**src/rtl/ssd_scan_ctrl.sv**
```systemverilog
// ssd_scan_ctrl: scan controller for a 4-digit common-anode seven-segment display.
// It feeds one shared BCD decoder through 'bin', drives the active-low digit
// enables and blanks every digit for GUARD cycles at the start of each slot.
// New values are staged and only reach the displayed image at a frame boundary,
// or straight away while scanning is paused.
// Optional feature: define LZB_EN to enable leading-zero blanking.

module ssd_scan_ctrl #(
  parameter int SCAN_CNT = 100000,  // clk cycles per digit slot
  parameter int GUARD    = 16,      // dark cycles at the start of each slot
  parameter int CW       = 17       // slot counter width, 2**CW >= SCAN_CNT
) (
  input  logic        clk,
  input  logic        rst,
  input  logic        en,
  input  logic        load,
  input  logic [15:0] din,
  output logic        load_ack,
  output logic [3:0]  bin,
  output logic [3:0]  ssd_ctl,
  output logic        frame_tick
);

  // Reject parameter sets the counter and guard logic cannot support.
  if (SCAN_CNT < 4) begin : g_bad_scan_cnt
    $error("ssd_scan_ctrl: SCAN_CNT must be at least 4");
  end
  if ((GUARD < 0) || (GUARD >= SCAN_CNT)) begin : g_bad_guard
    $error("ssd_scan_ctrl: GUARD must satisfy 0 <= GUARD < SCAN_CNT");
  end
  if ((64'd1 << CW) < 64'(SCAN_CNT)) begin : g_bad_cw
    $error("ssd_scan_ctrl: CW is too narrow for SCAN_CNT");
  end

  // Slot 0 is the rightmost digit, slot 3 the leftmost.
  typedef enum logic [1:0] {
    SLOT0 = 2'd0,
    SLOT1 = 2'd1,
    SLOT2 = 2'd2,
    SLOT3 = 2'd3
  } slot_t;

  localparam logic [CW-1:0] CNT_LAST  = CW'(SCAN_CNT - 1);
  localparam logic [CW-1:0] CNT_GUARD = CW'(GUARD);

  // Registered state.
  logic [CW-1:0] cnt;
  slot_t         slot;
  logic [15:0]   active;   // image currently shown
  logic [15:0]   pend;     // staged image waiting for a commit
  logic          pend_v;

  // Next-state values.
  logic [CW-1:0] cnt_nxt;
  slot_t         slot_nxt;
  logic [15:0]   active_nxt;
  logic [15:0]   pend_nxt;
  logic          pend_v_nxt;
  logic [3:0]    bin_nxt;
  logic [3:0]    ssd_ctl_nxt;
  logic          load_ack_nxt;
  logic          frame_tick_nxt;

  // Decode helpers.
  logic slot_end;    // last cycle of a slot while scanning
  logic frame_end;   // last cycle of slot 3 while scanning
  logic commit;      // this edge may move staged data into the image
  logic blank;       // current slot is suppressed as a leading zero
  logic lit;         // current slot's digit is driven on the next edge

`ifdef LZB_EN
  // A slot is blank when its nibble and every nibble to its left are zero;
  // the rightmost digit always shows so a zero value reads as "0".
  always_comb begin
    blank = 1'b0;
    unique case (slot)
      SLOT1:   blank = (active[15:4]  == 12'h000);
      SLOT2:   blank = (active[15:8]  == 8'h00);
      SLOT3:   blank = (active[15:12] == 4'h0);
      default: blank = 1'b0;
    endcase
  end
`else
  // Leading zeros are displayed like any other digit.
  assign blank = 1'b0;
`endif

  // Next-state and registered-output computation for the scan sequencer.
  always_comb begin
    // NOTE: every signal written here gets a default first, so no path leaves
    // a value unassigned and no latch is inferred.
    cnt_nxt        = cnt;
    slot_nxt       = slot;
    active_nxt     = active;
    pend_nxt       = pend;
    pend_v_nxt     = pend_v;
    load_ack_nxt   = 1'b0;
    frame_tick_nxt = 1'b0;

    slot_end  = en && (cnt == CNT_LAST);
    frame_end = slot_end && (slot == SLOT3);
    // A paused display shows nothing, so a commit cannot tear a frame.
    commit    = frame_end || !en;

    // Slot counter: advance only while scanning, hold while paused.
    if (en) begin
      if (slot_end) begin
        cnt_nxt = '0;
        unique case (slot)
          SLOT0: slot_nxt = SLOT1;
          SLOT1: slot_nxt = SLOT2;
          SLOT2: slot_nxt = SLOT3;
          SLOT3: slot_nxt = SLOT0;
        endcase
      end else begin
        cnt_nxt = cnt + 1'b1;
      end
    end

    frame_tick_nxt = frame_end;

    // Staging and commit. A load coinciding with a commit bypasses the
    // staging register so the newest value is never lost.
    if (commit) begin
      if (load) begin
        active_nxt   = din;
        pend_v_nxt   = 1'b0;
        load_ack_nxt = 1'b1;
      end else if (pend_v) begin
        active_nxt   = pend;
        pend_v_nxt   = 1'b0;
        load_ack_nxt = 1'b1;
      end
    end else if (load) begin
      pend_nxt   = din;
      pend_v_nxt = 1'b1;
    end

    // The decoder input follows the slot and the image on the same edge.
    bin_nxt = active_nxt[{slot_nxt, 2'b00} +: 4];

    // Digit enable comes from the present count, so a new slot stays dark
    // until the count has passed the guard interval.
    lit         = en && (cnt >= CNT_GUARD) && !blank;
    ssd_ctl_nxt = lit ? ~(4'b0001 << slot) : 4'b1111;
  end

  // State and output registers with synchronous reset.
  always_ff @(posedge clk) begin
    // NOTE: sequential state uses non-blocking assignments so every register
    // samples the pre-edge values, independent of statement order.
    if (rst) begin
      cnt        <= '0;
      slot       <= SLOT0;
      active     <= '0;
      pend       <= '0;
      pend_v     <= 1'b0;
      bin        <= 4'h0;
      ssd_ctl    <= 4'b1111;
      load_ack   <= 1'b0;
      frame_tick <= 1'b0;
    end else begin
      cnt        <= cnt_nxt;
      slot       <= slot_nxt;
      active     <= active_nxt;
      pend       <= pend_nxt;
      pend_v     <= pend_v_nxt;
      bin        <= bin_nxt;
      ssd_ctl    <= ssd_ctl_nxt;
      load_ack   <= load_ack_nxt;
      frame_tick <= frame_tick_nxt;
    end
  end

endmodule

```
**config.mk**
```make
export PLATFORM = asap7
export DESIGN_NAME = ssd_scan_ctrl
export DESIGN_NICKNAME = d
export VERILOG_FILES = /design/src/rtl/ssd_scan_ctrl.sv
export SDC_FILE = /design/constraint.sdc
export NUM_CORES = 1
export LEC_CHECK = 0
export BUFFER_PORTS_ARGS = -buffer_cell BUFx3_ASAP7_75t_R
export CORE_ASPECT_RATIO = 0.75
export CORE_MARGIN = 1
export CORE_UTILIZATION = 30
export CORNER = TC
export CTS_CLUSTER_DIAMETER = 40
export DETAILED_ROUTE_END_ITERATION = 12
export PLACE_DENSITY_LB_ADDON = 0.3
export SYNTH_ARGS = -nofsm -noshare
export SYNTH_HDL_FRONTEND = slang
export SYNTH_SLANG_ARGS = --single-unit
```
**constraint.sdc**
```tcl
# times in ps, capacitances in fF
create_clock -name clk -period 330 [get_ports clk]
set_input_delay 66 -clock clk [delete_from_list [all_inputs] [get_ports clk]]
set_output_delay 66 -clock clk [all_outputs]
set_load 10 [all_outputs]
```
==> results of run 1 <==
[cells by family (layout without fill, tap and decap cells)]
kind of cell	after synthesis	in the layout
and+or+nand+nor	121	121
AOI/OAI and AO/OA	101	101
DFF	62	62
buffers and inverters	48	98
xor gates and xnor gates	8	8
[layout make-up]
class                      instances  area, um^2
clock buffer                      13        2.67
clock inverter                     3       0.248
fill                             681        91.0
inverter                          26        1.15
multi-input combinational        230        23.8
sequential                        62        18.1
tap                               76        2.22
timing repair buffer              56        4.93
[metrics by stage]
step            util  worst slack [ps]  cells
2_1_floorplan      -             -19.9    340
3_3_place_gp   0.347              7.84    448
3_5_place_dp   0.347              6.02    448
4_1_cts        0.367              1.18    464
5_1_grt        0.369             -4.35    466
6_report       0.369              2.05    466
[metal layers]
metal  vias up  routed length, um  share of wire  global-route usage
M2        1748                409           0.48               0.135
M1        1274                  -              -                   -
M7           -                  0              0                   0
M4          20                 60          0.070              0.0227
M6           0                  0              0                   0
M3         123                369           0.43              0.0926
M5           0                 19          0.022              0.0154
[layout by cell type, fill, tap and decap left out, types with 7 or more instances in the layout]
cell,n
DFFHQNx1,62
BUFx3,55
NAND2x1,48
OA211x2,39
INVx1,25
AO21x1,21
AND2x2,17
OR2x2,13
AND3x1,13
OA21x2,13
OR3x1,12
BUFx4,9
OAI22x1,7
OA22x2,7
[timing repair]
item	in CTS	in global routing
setup endpoints to repair	0	3
gates resized for setup	0	2
setup buffers	0	2
[power breakdown]
part	total (mW)	switching, mW	internal, mW	leakage [nW]
Combinational	0.0715	0.0348	0.0367	32.3
Clock	0.267	0.0932	0.173	4.22
Sequential	0.239	0.00729	0.232	13.8
Total	0.577	0.135	0.442	50.3
[synthesized netlist by cell type (all sizes together)]
| library cell | n | area (um^2) |
|---|---|---|
| DFFHQN | 62 | 18.1 |
| NAND2 | 49 | 4.34 |
| OA211 | 39 | 4.55 |
| INV | 26 | 1.15 |
| BUF | 22 | 1.62 |
| AO21 | 21 | 1.84 |
| AND2 | 18 | 1.63 |
| AND3 | 13 | 1.14 |
| OA21 | 13 | 1.33 |
| OR2 | 13 | 1.14 |
| OR3 | 13 | 1.14 |
| OA22 | 7 | 1.02 |
| OAI22 | 7 | 1.02 |
| OR4 | 7 | 0.729 |
| OAI21 | 6 | 0.700 |
| NOR2 | 5 | 0.496 |
| XOR2 | 5 | 0.802 |
| AND4 | 3 | 0.306 |
| AO32 | 3 | 0.350 |
| AOI21 | 3 | 0.350 |
| XNOR2 | 3 | 0.481 |
| AOI221 | 1 | 0.204 |
| OA31 | 1 | 0.219 |
[sequential cells by signal, indices dropped and copies added, names as in the netlist]
register,count
bin,4
pend_v,1
ssd_ctl,4
cnt,17
load_ack,1
pend,16
frame_tick,1
active,16
slot,2
[final timing paths]
kind / startpoint / endpoint
worst max-delay path: cnt[7] / cnt[16]
worst max register to register: cnt[7] / cnt[16]
worst min register to register: active[2] / active[2]
worst min-delay path: rst / active[2]
==> qor.csv, run 1 <==
stage,metric,value,unit
clocking,cts_num_sinks,62,
logic_synthesis,netlist_area,44.6,um^2
logic_synthesis,synthXorXnorAreaFrac,0.0287,
timing,finalHoldViolations,0,
logic_synthesis,ys_seq_area_frac,0.405,
timing,finalMaxSlewViolations,0,
placement,io_buffers,29,
worst_setup_path,reg2reg_slack,2,ps
logic_synthesis,post_synth_fa_ha_maj_area_fraction,0,
clocking,clk_latency,63,ps
global_routing,grt_max_degree,31,
drt,vias_per_cell,6.79,
worst_setup_path,worstSetupEndpointType,flip-flop,
timing,min_period_over_period,0.994,
clocking,cts-root-buf,BUFx4,
clocking,htreeDepth,3,
placement,dp_hpwl,625,um
drt,drc_errors,0,
global_routing,grtUsageTotal,0.0539,
global_routing,gr-total-overflow,0,
finish,fin_area,53.1,um^2
pwr,power,577,uW
timing,setup_viol,0,
timing,holdWs,19.6,ps
worst_setup_path,critPathLaunchType,flip-flop,
floorplan,rows,38,
timing,fmax,3050,MHz
logic_synthesis,synth.ff_latch_count,62,
worst_setup_path,crit_type,reg -> reg,
floorplan,pin_count,30,
finish,antenna_cells,0,
finish,drive_above_1_share,0.451,
timing,tns,0,ps
logic_synthesis,synth_compound_gate_area_share,0.259,
worst_setup_path,worstSetupPathDepth,7,
logic_synthesis,synth_comb_area_leader,compound AO/OA/AOI/OAI gates,
worst_setup_path,worst_path_max_delay_cell,DFFHQNx1,
drt,drtIter0Drc,63,
clocking,tritoncts,built,
finish,fin_nets,405,
worst_setup_path,crit_arrival,380,ps
floorplan,die_area,202,um^2
worst_setup_path,critPathTopFamily,simple AND/OR/NAND/NOR gates,
logic_synthesis,synth.distinct_cells,29,
global_routing,grt_pass1_wl,1430,um
job,maxCapViolCount,0,
floorplan,fp.dieH,12.6,um
placement,gp_congestion,0.523,
worst_setup_path,cp_slowest_stage_delay,57,ps
pwr,ir_drop,3.50,mV
drt,dr.pass1.iters,4,
clocking,clock_path_buffers,2,
timing,rsz0062_at_grt,true,
pwr,powerDensity,10900,nW/um^2
clocking,cts_buffers,9,
run_status,status,finished clean,
hold_path,hold_path_class,in -> reg,
timing,relSlewSlack,0.694,
logic_synthesis,postSynthCellCount,340,
global_routing,grt_pass1_vias,3029,
logic_synthesis,yosysWarnings,1,
drt,postRouteAntennaNets,0,
worst_setup_path,r2r_cells,7,
floorplan,start_util,0.310,
clocking,hold_buffers,0,
clocking,cts.clk_slew.worst_paths,24,ps
finish,areaGrowthSynthToFinish,18.9,%
drt,wl_per_cell,1.84,um
worst_setup_path,required,382,ps
timing,tightest_slew,98.0,ps
logic_synthesis,synth-simple-area-share,0.245,
placement,placed_cell_area,50.0,um^2
timing,skew,4.20,ps
drt,vias,3165,
hold_path,hold_depth,2,
logic_synthesis,avgSynthCellArea,0.131,um^2
worst_setup_path,crit_top_cell,OR4x1,
floorplan,core_area,144,um^2
worst_setup_path,crit_path_cell_trace,"OR4x1, OR4x2, OR4x1, OR4x1, OR2x2, XOR2x2, AND2x4",
timing,finalCriticalPeriod,328,ps
worst_setup_path,path_max_fanout,6,
drt,routed_wl,859,um
worst_setup_path,path_buf_inv,0,
pwr,power.leakage,50.3,nW
logic_synthesis,syn-num-nets,360,
floorplan,fp.dieW,16.1,um
(Power assumes the default switching activity.)
==> inputs of run 2 (changes only) <==
CELL_PAD_IN_SITES_DETAIL_PLACEMENT = 2   (was default)
CELL_PAD_IN_SITES_GLOBAL_PLACEMENT = 2   (was default)
TNS_END_PERCENT = 1   (was default)
==> qor.csv, run 2 (same netlist as run 1, synthesis figures left out) <==
stage,metric,value,unit
placement,io_buffers,29,
floorplan,fp.dieW,16.1,um
pwr,power.switching,137,uW
pwr,internal_power,425,uW
finish,antenna_cells,0,
global_routing,m2_usage,0.152,
placement,placed_cell_area,50.0,um^2
global_routing,grtUsageTotal,0.0628,
timing,setup_viol,0,
worst_setup_path,crit_top_cell,OR4x1,
worst_setup_path,reg2reg_slack,4,ps
drt,wl_per_cell,2.11,um
hold_path,hold_depth,2,
worst_setup_path,crit_arrival,379,ps
worst_setup_path,r2r_cells,7,
floorplan,core_area,144,um^2
finish,drive_above_1_share,0.450,
job,maxCapViolCount,0,
timing,rsz0062_at_grt,true,
clocking,clock_path_buffers,2,
worst_setup_path,critPathTopFamily,simple AND/OR/NAND/NOR gates,
finish,largest_reg_flops,17,
worst_setup_path,crit_path_cell_trace,"OR4x1, OR4x2, OR4x1, OR4x1, OR2x2, XOR2x2, AND2x4",
finish,fin_util,0.367,
global_routing,gr-total-overflow,0,
worst_setup_path,worstReg2RegEnd,cnt[16],
placement,gp_congestion,0.534,
drt,dr.pass1.iters,4,
floorplan,rows,38,
pwr,combPwrFrac,0.130,
floorplan,pin_count,30,
timing,min_period_over_period,0.987,
drt,vias,3119,
timing,skew,3.56,ps
timing,finalCriticalPeriod,326,ps
drt,postRouteAntennaNets,0,
worst_setup_path,critPathLaunchType,flip-flop,
timing,fmax,3070,MHz
global_routing,grt_max_degree,27,
global_routing,grt_pass1_vias,3201,
finish,largest-register,cnt,
drt,drtIter0Drc,81,
worst_setup_path,path_buf_inv,0,
clocking,htreeDepth,3,
worst_setup_path,worstSetupEndpointType,flip-flop,
global_routing,grt.busiest_layer,M2,
worst_setup_path,required,383,ps
clocking,cts-root-buf,BUFx4,
drt,vias_per_cell,6.71,
worst_setup_path,startpoint,cnt[7],
timing,tightest_slew,89.2,ps
global_routing,grt_pass1_wl,1610,um
finish,layout_commonest_cell,DFFHQNx1,
finish,mostFrequentLayoutCells,"DFFHQNx1, BUFx3, NAND2x1, OA211x2, INVx1",
hold_path,hold_end,active[2],
global_routing,grt_use_m3,0.112,
worst_setup_path,path_max_fanout,7,
floorplan,start_util,0.310,
global_routing,use_m4,0.0251,
clocking,cts_buffers,9,
worst_setup_path,timing.rr.start,cnt[7],
worst_setup_path,worst_path_max_delay_cell,DFFHQNx1,
timing,finalHoldViolations,0,
pwr,power.leakage,49.8,nW
worst_setup_path,cp_slowest_stage_delay,56,ps
clocking,tritoncts,built,
floorplan,die_area,202,um^2
clocking,cts_num_sinks,62,
pwr,clkPwrFrac,0.445,
timing,finalMaxSlewViolations,0,
finish,areaGrowthSynthToFinish,18.4,%
timing,holdWs,18.5,ps
pwr,power,562,uW
clocking,clk_latency,64,ps
timing,relSlewSlack,0.721,
worst_setup_path,crit_type,reg -> reg,
floorplan,fp.dieH,12.6,um
drt,routed_wl,980,um
hold_path,holdCritStartpoint,rst,
clocking,hold_buffers,0,
placement,dp_hpwl,709,um
pwr,powerDensity,10600,nW/um^2
drt,drc_errors,0,
pwr,seq_power_share,0.425,
clocking,cts.clk_slew.worst_paths,23,ps
timing,tns,0,ps
run_status,status,finished clean,
finish,fin_nets,404,
finish,fin_area,52.8,um^2
finish,top_regs,"cnt: 17 flops, active: 16 flops, pend: 16 flops",
pwr,ir_drop,2.88,mV
hold_path,hold_path_class,in -> reg,
pwr,swShare,0.243,
[run 2: cell count changes in the layout (fill, tap and decap cells not counted), sizes merged]
cell | before | now
BUF | 69 | 68
[run 2: how the worst max path moves through the flow]
| stage | end | slack, ps | cells past startpoint |
|---|---|---|---|
| 2_1_floorplan | cnt[16] | -20 | 7 |
| 3_3_place_gp | cnt[16] | 6 | 8 |
| 3_5_place_dp | cnt[16] | 1 | 7 |
| 4_1_cts | cnt[16] | 0.5 | 7 |
| 5_1_grt | cnt[16] | -6 | 7 |
| 6_report | cnt[16] | 4 | 7 |
[run 2: power by group through the flow]
stage | logic, mW | clock network [mW] | registers [mW]
6_report | 0.0730 | 0.250 | 0.239
5_1_grt | 0.0770 | 0.263 | 0.240
4_1_cts | 0.0738 | 0.256 | 0.239
3_5_place_dp | 0.0733 | 0 | 0.248
3_3_place_gp | 0.0727 | 0 | 0.248
2_1_floorplan | 0.0586 | 0 | 0.247
[run 2: what timing repair did]
item,CTS,global route
endpoints found under the setup margin,1,5
pin swaps,3,2
setup buffers,1,0
gates resized for setup,0,1
[run 2: per-stage QoR]
step | setup WS [ps] | cells
after floorplan | -19.9 | 340
after global placement | 5.83 | 448
after detailed placement | 1.06 | 448
after CTS | 0.489 | 465
after global routing | -5.52 | 465
final | 4.45 | 465
[run 2: area by class of cell]
type / count / area, um^2
well taps: 76 / 2.22
inverters: 26 / 1.15
fillers: 836 / 91.2
repair buffers: 55 / 4.87
multi-input cells: 230 / 23.8
clock buffers: 13 / 2.43
flip-flops and latches: 62 / 18.1
clock inverters: 3 / 0.277
[run 2: worst reg2reg max path: cells and delay by family (launching register included)]
kind / cells / stage delay (ps)
and+or+nand+nor: 6 / 225
DFF: 1 / 56
xor gates and xnor gates: 1 / 34
[run 2: metal layers]
layer	wire length, um	vias to the layer above
M5	25	0
M7	0	-
M1	-	1272
M3	437	88
M4	47	24
M2	470	1735
M6	0	0
==> inputs of run 3 (changes only) <==
CORE_MARGIN = 3   (was 1)
CORE_UTILIZATION = 36   (was 30)
==> qor.csv, run 3 (same netlist as run 1, synthesis figures left out) <==
stage,metric,value,unit
run_status,status,finished clean,
timing,tns,0,ps
global_routing,grt_pass1_vias,3183,
worst_setup_path,critPathLaunchType,flip-flop,
drt,vias,3051,
clocking,clock_path_buffers,2,
finish,drive_above_1_share,0.444,
hold_path,hold_depth,2,
placement,dp_hpwl,730,um
drt,routed_wl,989,um
drt,wl_m2,440,um
placement,dp_cells,438,
timing,min_period_over_period,0.999,
hold_path,hold_path_class,in -> reg,
finish,mostFrequentLayoutCells,"DFFHQNx1, BUFx3, NAND2x1, OA211x2, INVx1",
worst_setup_path,r2r_cells,7,
clocking,hold_buffers,0,
floorplan,fp.dieH,15.6,um
global_routing,gr-total-overflow,0,
global_routing,grt_pass1_wl,1570,um
finish,areaGrowthSynthToFinish,16.2,%
floorplan,die_area,295,um^2
clocking,cts_buffers,9,
hold_path,hold_end,active[2],
finish,top_regs,"cnt: 17 flops, active: 16 flops, pend: 16 flops",
worst_setup_path,timing.rr.start,cnt[2],
drt,drc_errors,0,
job,maxCapViolCount,0,
timing,finalCriticalPeriod,330,ps
clocking,cts-root-buf,BUFx4,
timing,skew,3.72,ps
timing,tightest_slew,107,ps
worst_setup_path,path_max_fanout,4,
worst_setup_path,crit_type,reg -> reg,
global_routing,grtUsageTotal,0.0414,
drt,drtIter0Drc,61,
placement,gp_congestion,0.519,
timing,rsz0062_at_grt,true,
clocking,cts_resized,0,
worst_setup_path,reg2reg_slack,0.4,ps
finish,fin_cells,453,
timing,relSlewSlack,0.667,
worst_setup_path,crit_arrival,381,ps
clocking,cts_setup_buffers,0,
pwr,powerDensity,9760,nW/um^2
worst_setup_path,crit_path_cell_trace,"OR4x1, OR4x2, OR4x1, OR4x1, OR2x2, XOR2x2, AND2x4",
worst_setup_path,worstSetupEndpointType,flip-flop,
pwr,power.leakage,48.7,nW
clocking,cts_num_sinks,62,
worst_setup_path,required,381,ps
finish,fin_nets,401,
clocking,cts.clk_slew.worst_paths,21,ps
pwr,ir_drop,2.28,mV
placement,io_buffers,29,
clocking,clk_latency,62,ps
timing,finalHoldViolations,0,
finish,layout_commonest_cell,DFFHQNx1,
drt,wl_m3,448,um
worst_setup_path,worst_path_max_delay_cell,DFFHQNx1,
clocking,tritoncts,built,
timing,setup_viol,0,
pwr,power,507,uW
drt,vias_per_cell,6.74,
drt,postRouteAntennaNets,0,
worst_setup_path,cp_slowest_stage_delay,64,ps
worst_setup_path,crit_top_cell,OR4x1,
global_routing,grt_max_degree,29,
floorplan,core_area,117,um^2
floorplan,fp.dieW,18.9,um
finish,largest_reg_flops,17,
finish,fin_util,0.442,
floorplan,rows,34,
drt,wl_m4,56,um
timing,fmax,3030,MHz
hold_path,holdCritStartpoint,rst,
drt,dr.pass1.iters,3,
clocking,htreeDepth,3,
floorplan,start_util,0.380,
drt,wl_per_cell,2.18,um
worst_setup_path,startpoint,cnt[2],
finish,largest-register,cnt,
worst_setup_path,worstReg2RegEnd,cnt[16],
finish,antenna_cells,0,
timing,finalMaxSlewViolations,0,
floorplan,pin_count,30,
run 3: final cells by class:
cell class              instances  area, um^2
well taps                      68        1.98
fillers                       744        65.6
multi-input cells             230        23.8
inverters                      26        1.15
repair buffers                 52        4.84
clock inverters                 1      0.0729
clock buffers                  14        1.95
flip-flops and latches         62        18.1
run 3: layer usage:
| metal | share of wire | global-route usage | up-vias |
|---|---|---|---|
| M7 | 0 | 0 | - |
| M4 | 0.057 | 0.0195 | 26 |
| M1 | - | - | 1265 |
| M3 | 0.45 | 0.0766 | 75 |
| M2 | 0.44 | 0.0900 | 1685 |
| M6 | 0 | 0 | 0 |
| M5 | 0.043 | 0.0164 | 0 |
run 3: power by group:
| part | internal (mW) | switching (mW) | total (mW) |
|---|---|---|---|
| sequential | 0.233 | 0.00734 | 0.240 |
| clock | 0.114 | 0.0802 | 0.194 |
| combinational | 0.0371 | 0.0355 | 0.0727 |
run 3: worst max-delay path by stage:
| stage | slack [ps] | to | cells past startpoint |
|---|---|---|---|
| floorplan | -20 | cnt[16] | 7 |
| finish | 0.4 | cnt[16] | 7 |
| detailed placement | 3 | cnt[16] | 7 |
| global route | -4 | cnt[16] | 7 |
| global placement | 5 | bin[0] | 7 |
| CTS | 1 | cnt[16] | 7 |
run 3: metrics by stage:
step / worst slack (ps) / instance area (um^2) / hold slack, ps
6_report: 0.431 / 51.9 / 20.3
5_1_grt: -3.85 / 51.9 / 15.9
2_1_floorplan: -19.9 / 44.6 / 62.8
3_5_place_dp: 3.00 / 49.7 / 65.4
4_1_cts: 1.47 / 51.7 / 17.6
3_3_place_gp: 5.26 / 49.7 / 65.0
run 3: worst max-delay path: cells and delay by family, from the launching register on:
family | cells | cell delay, ps
simple gates | 6 | 220
flops | 1 | 64
xor+xnor | 1 | 34
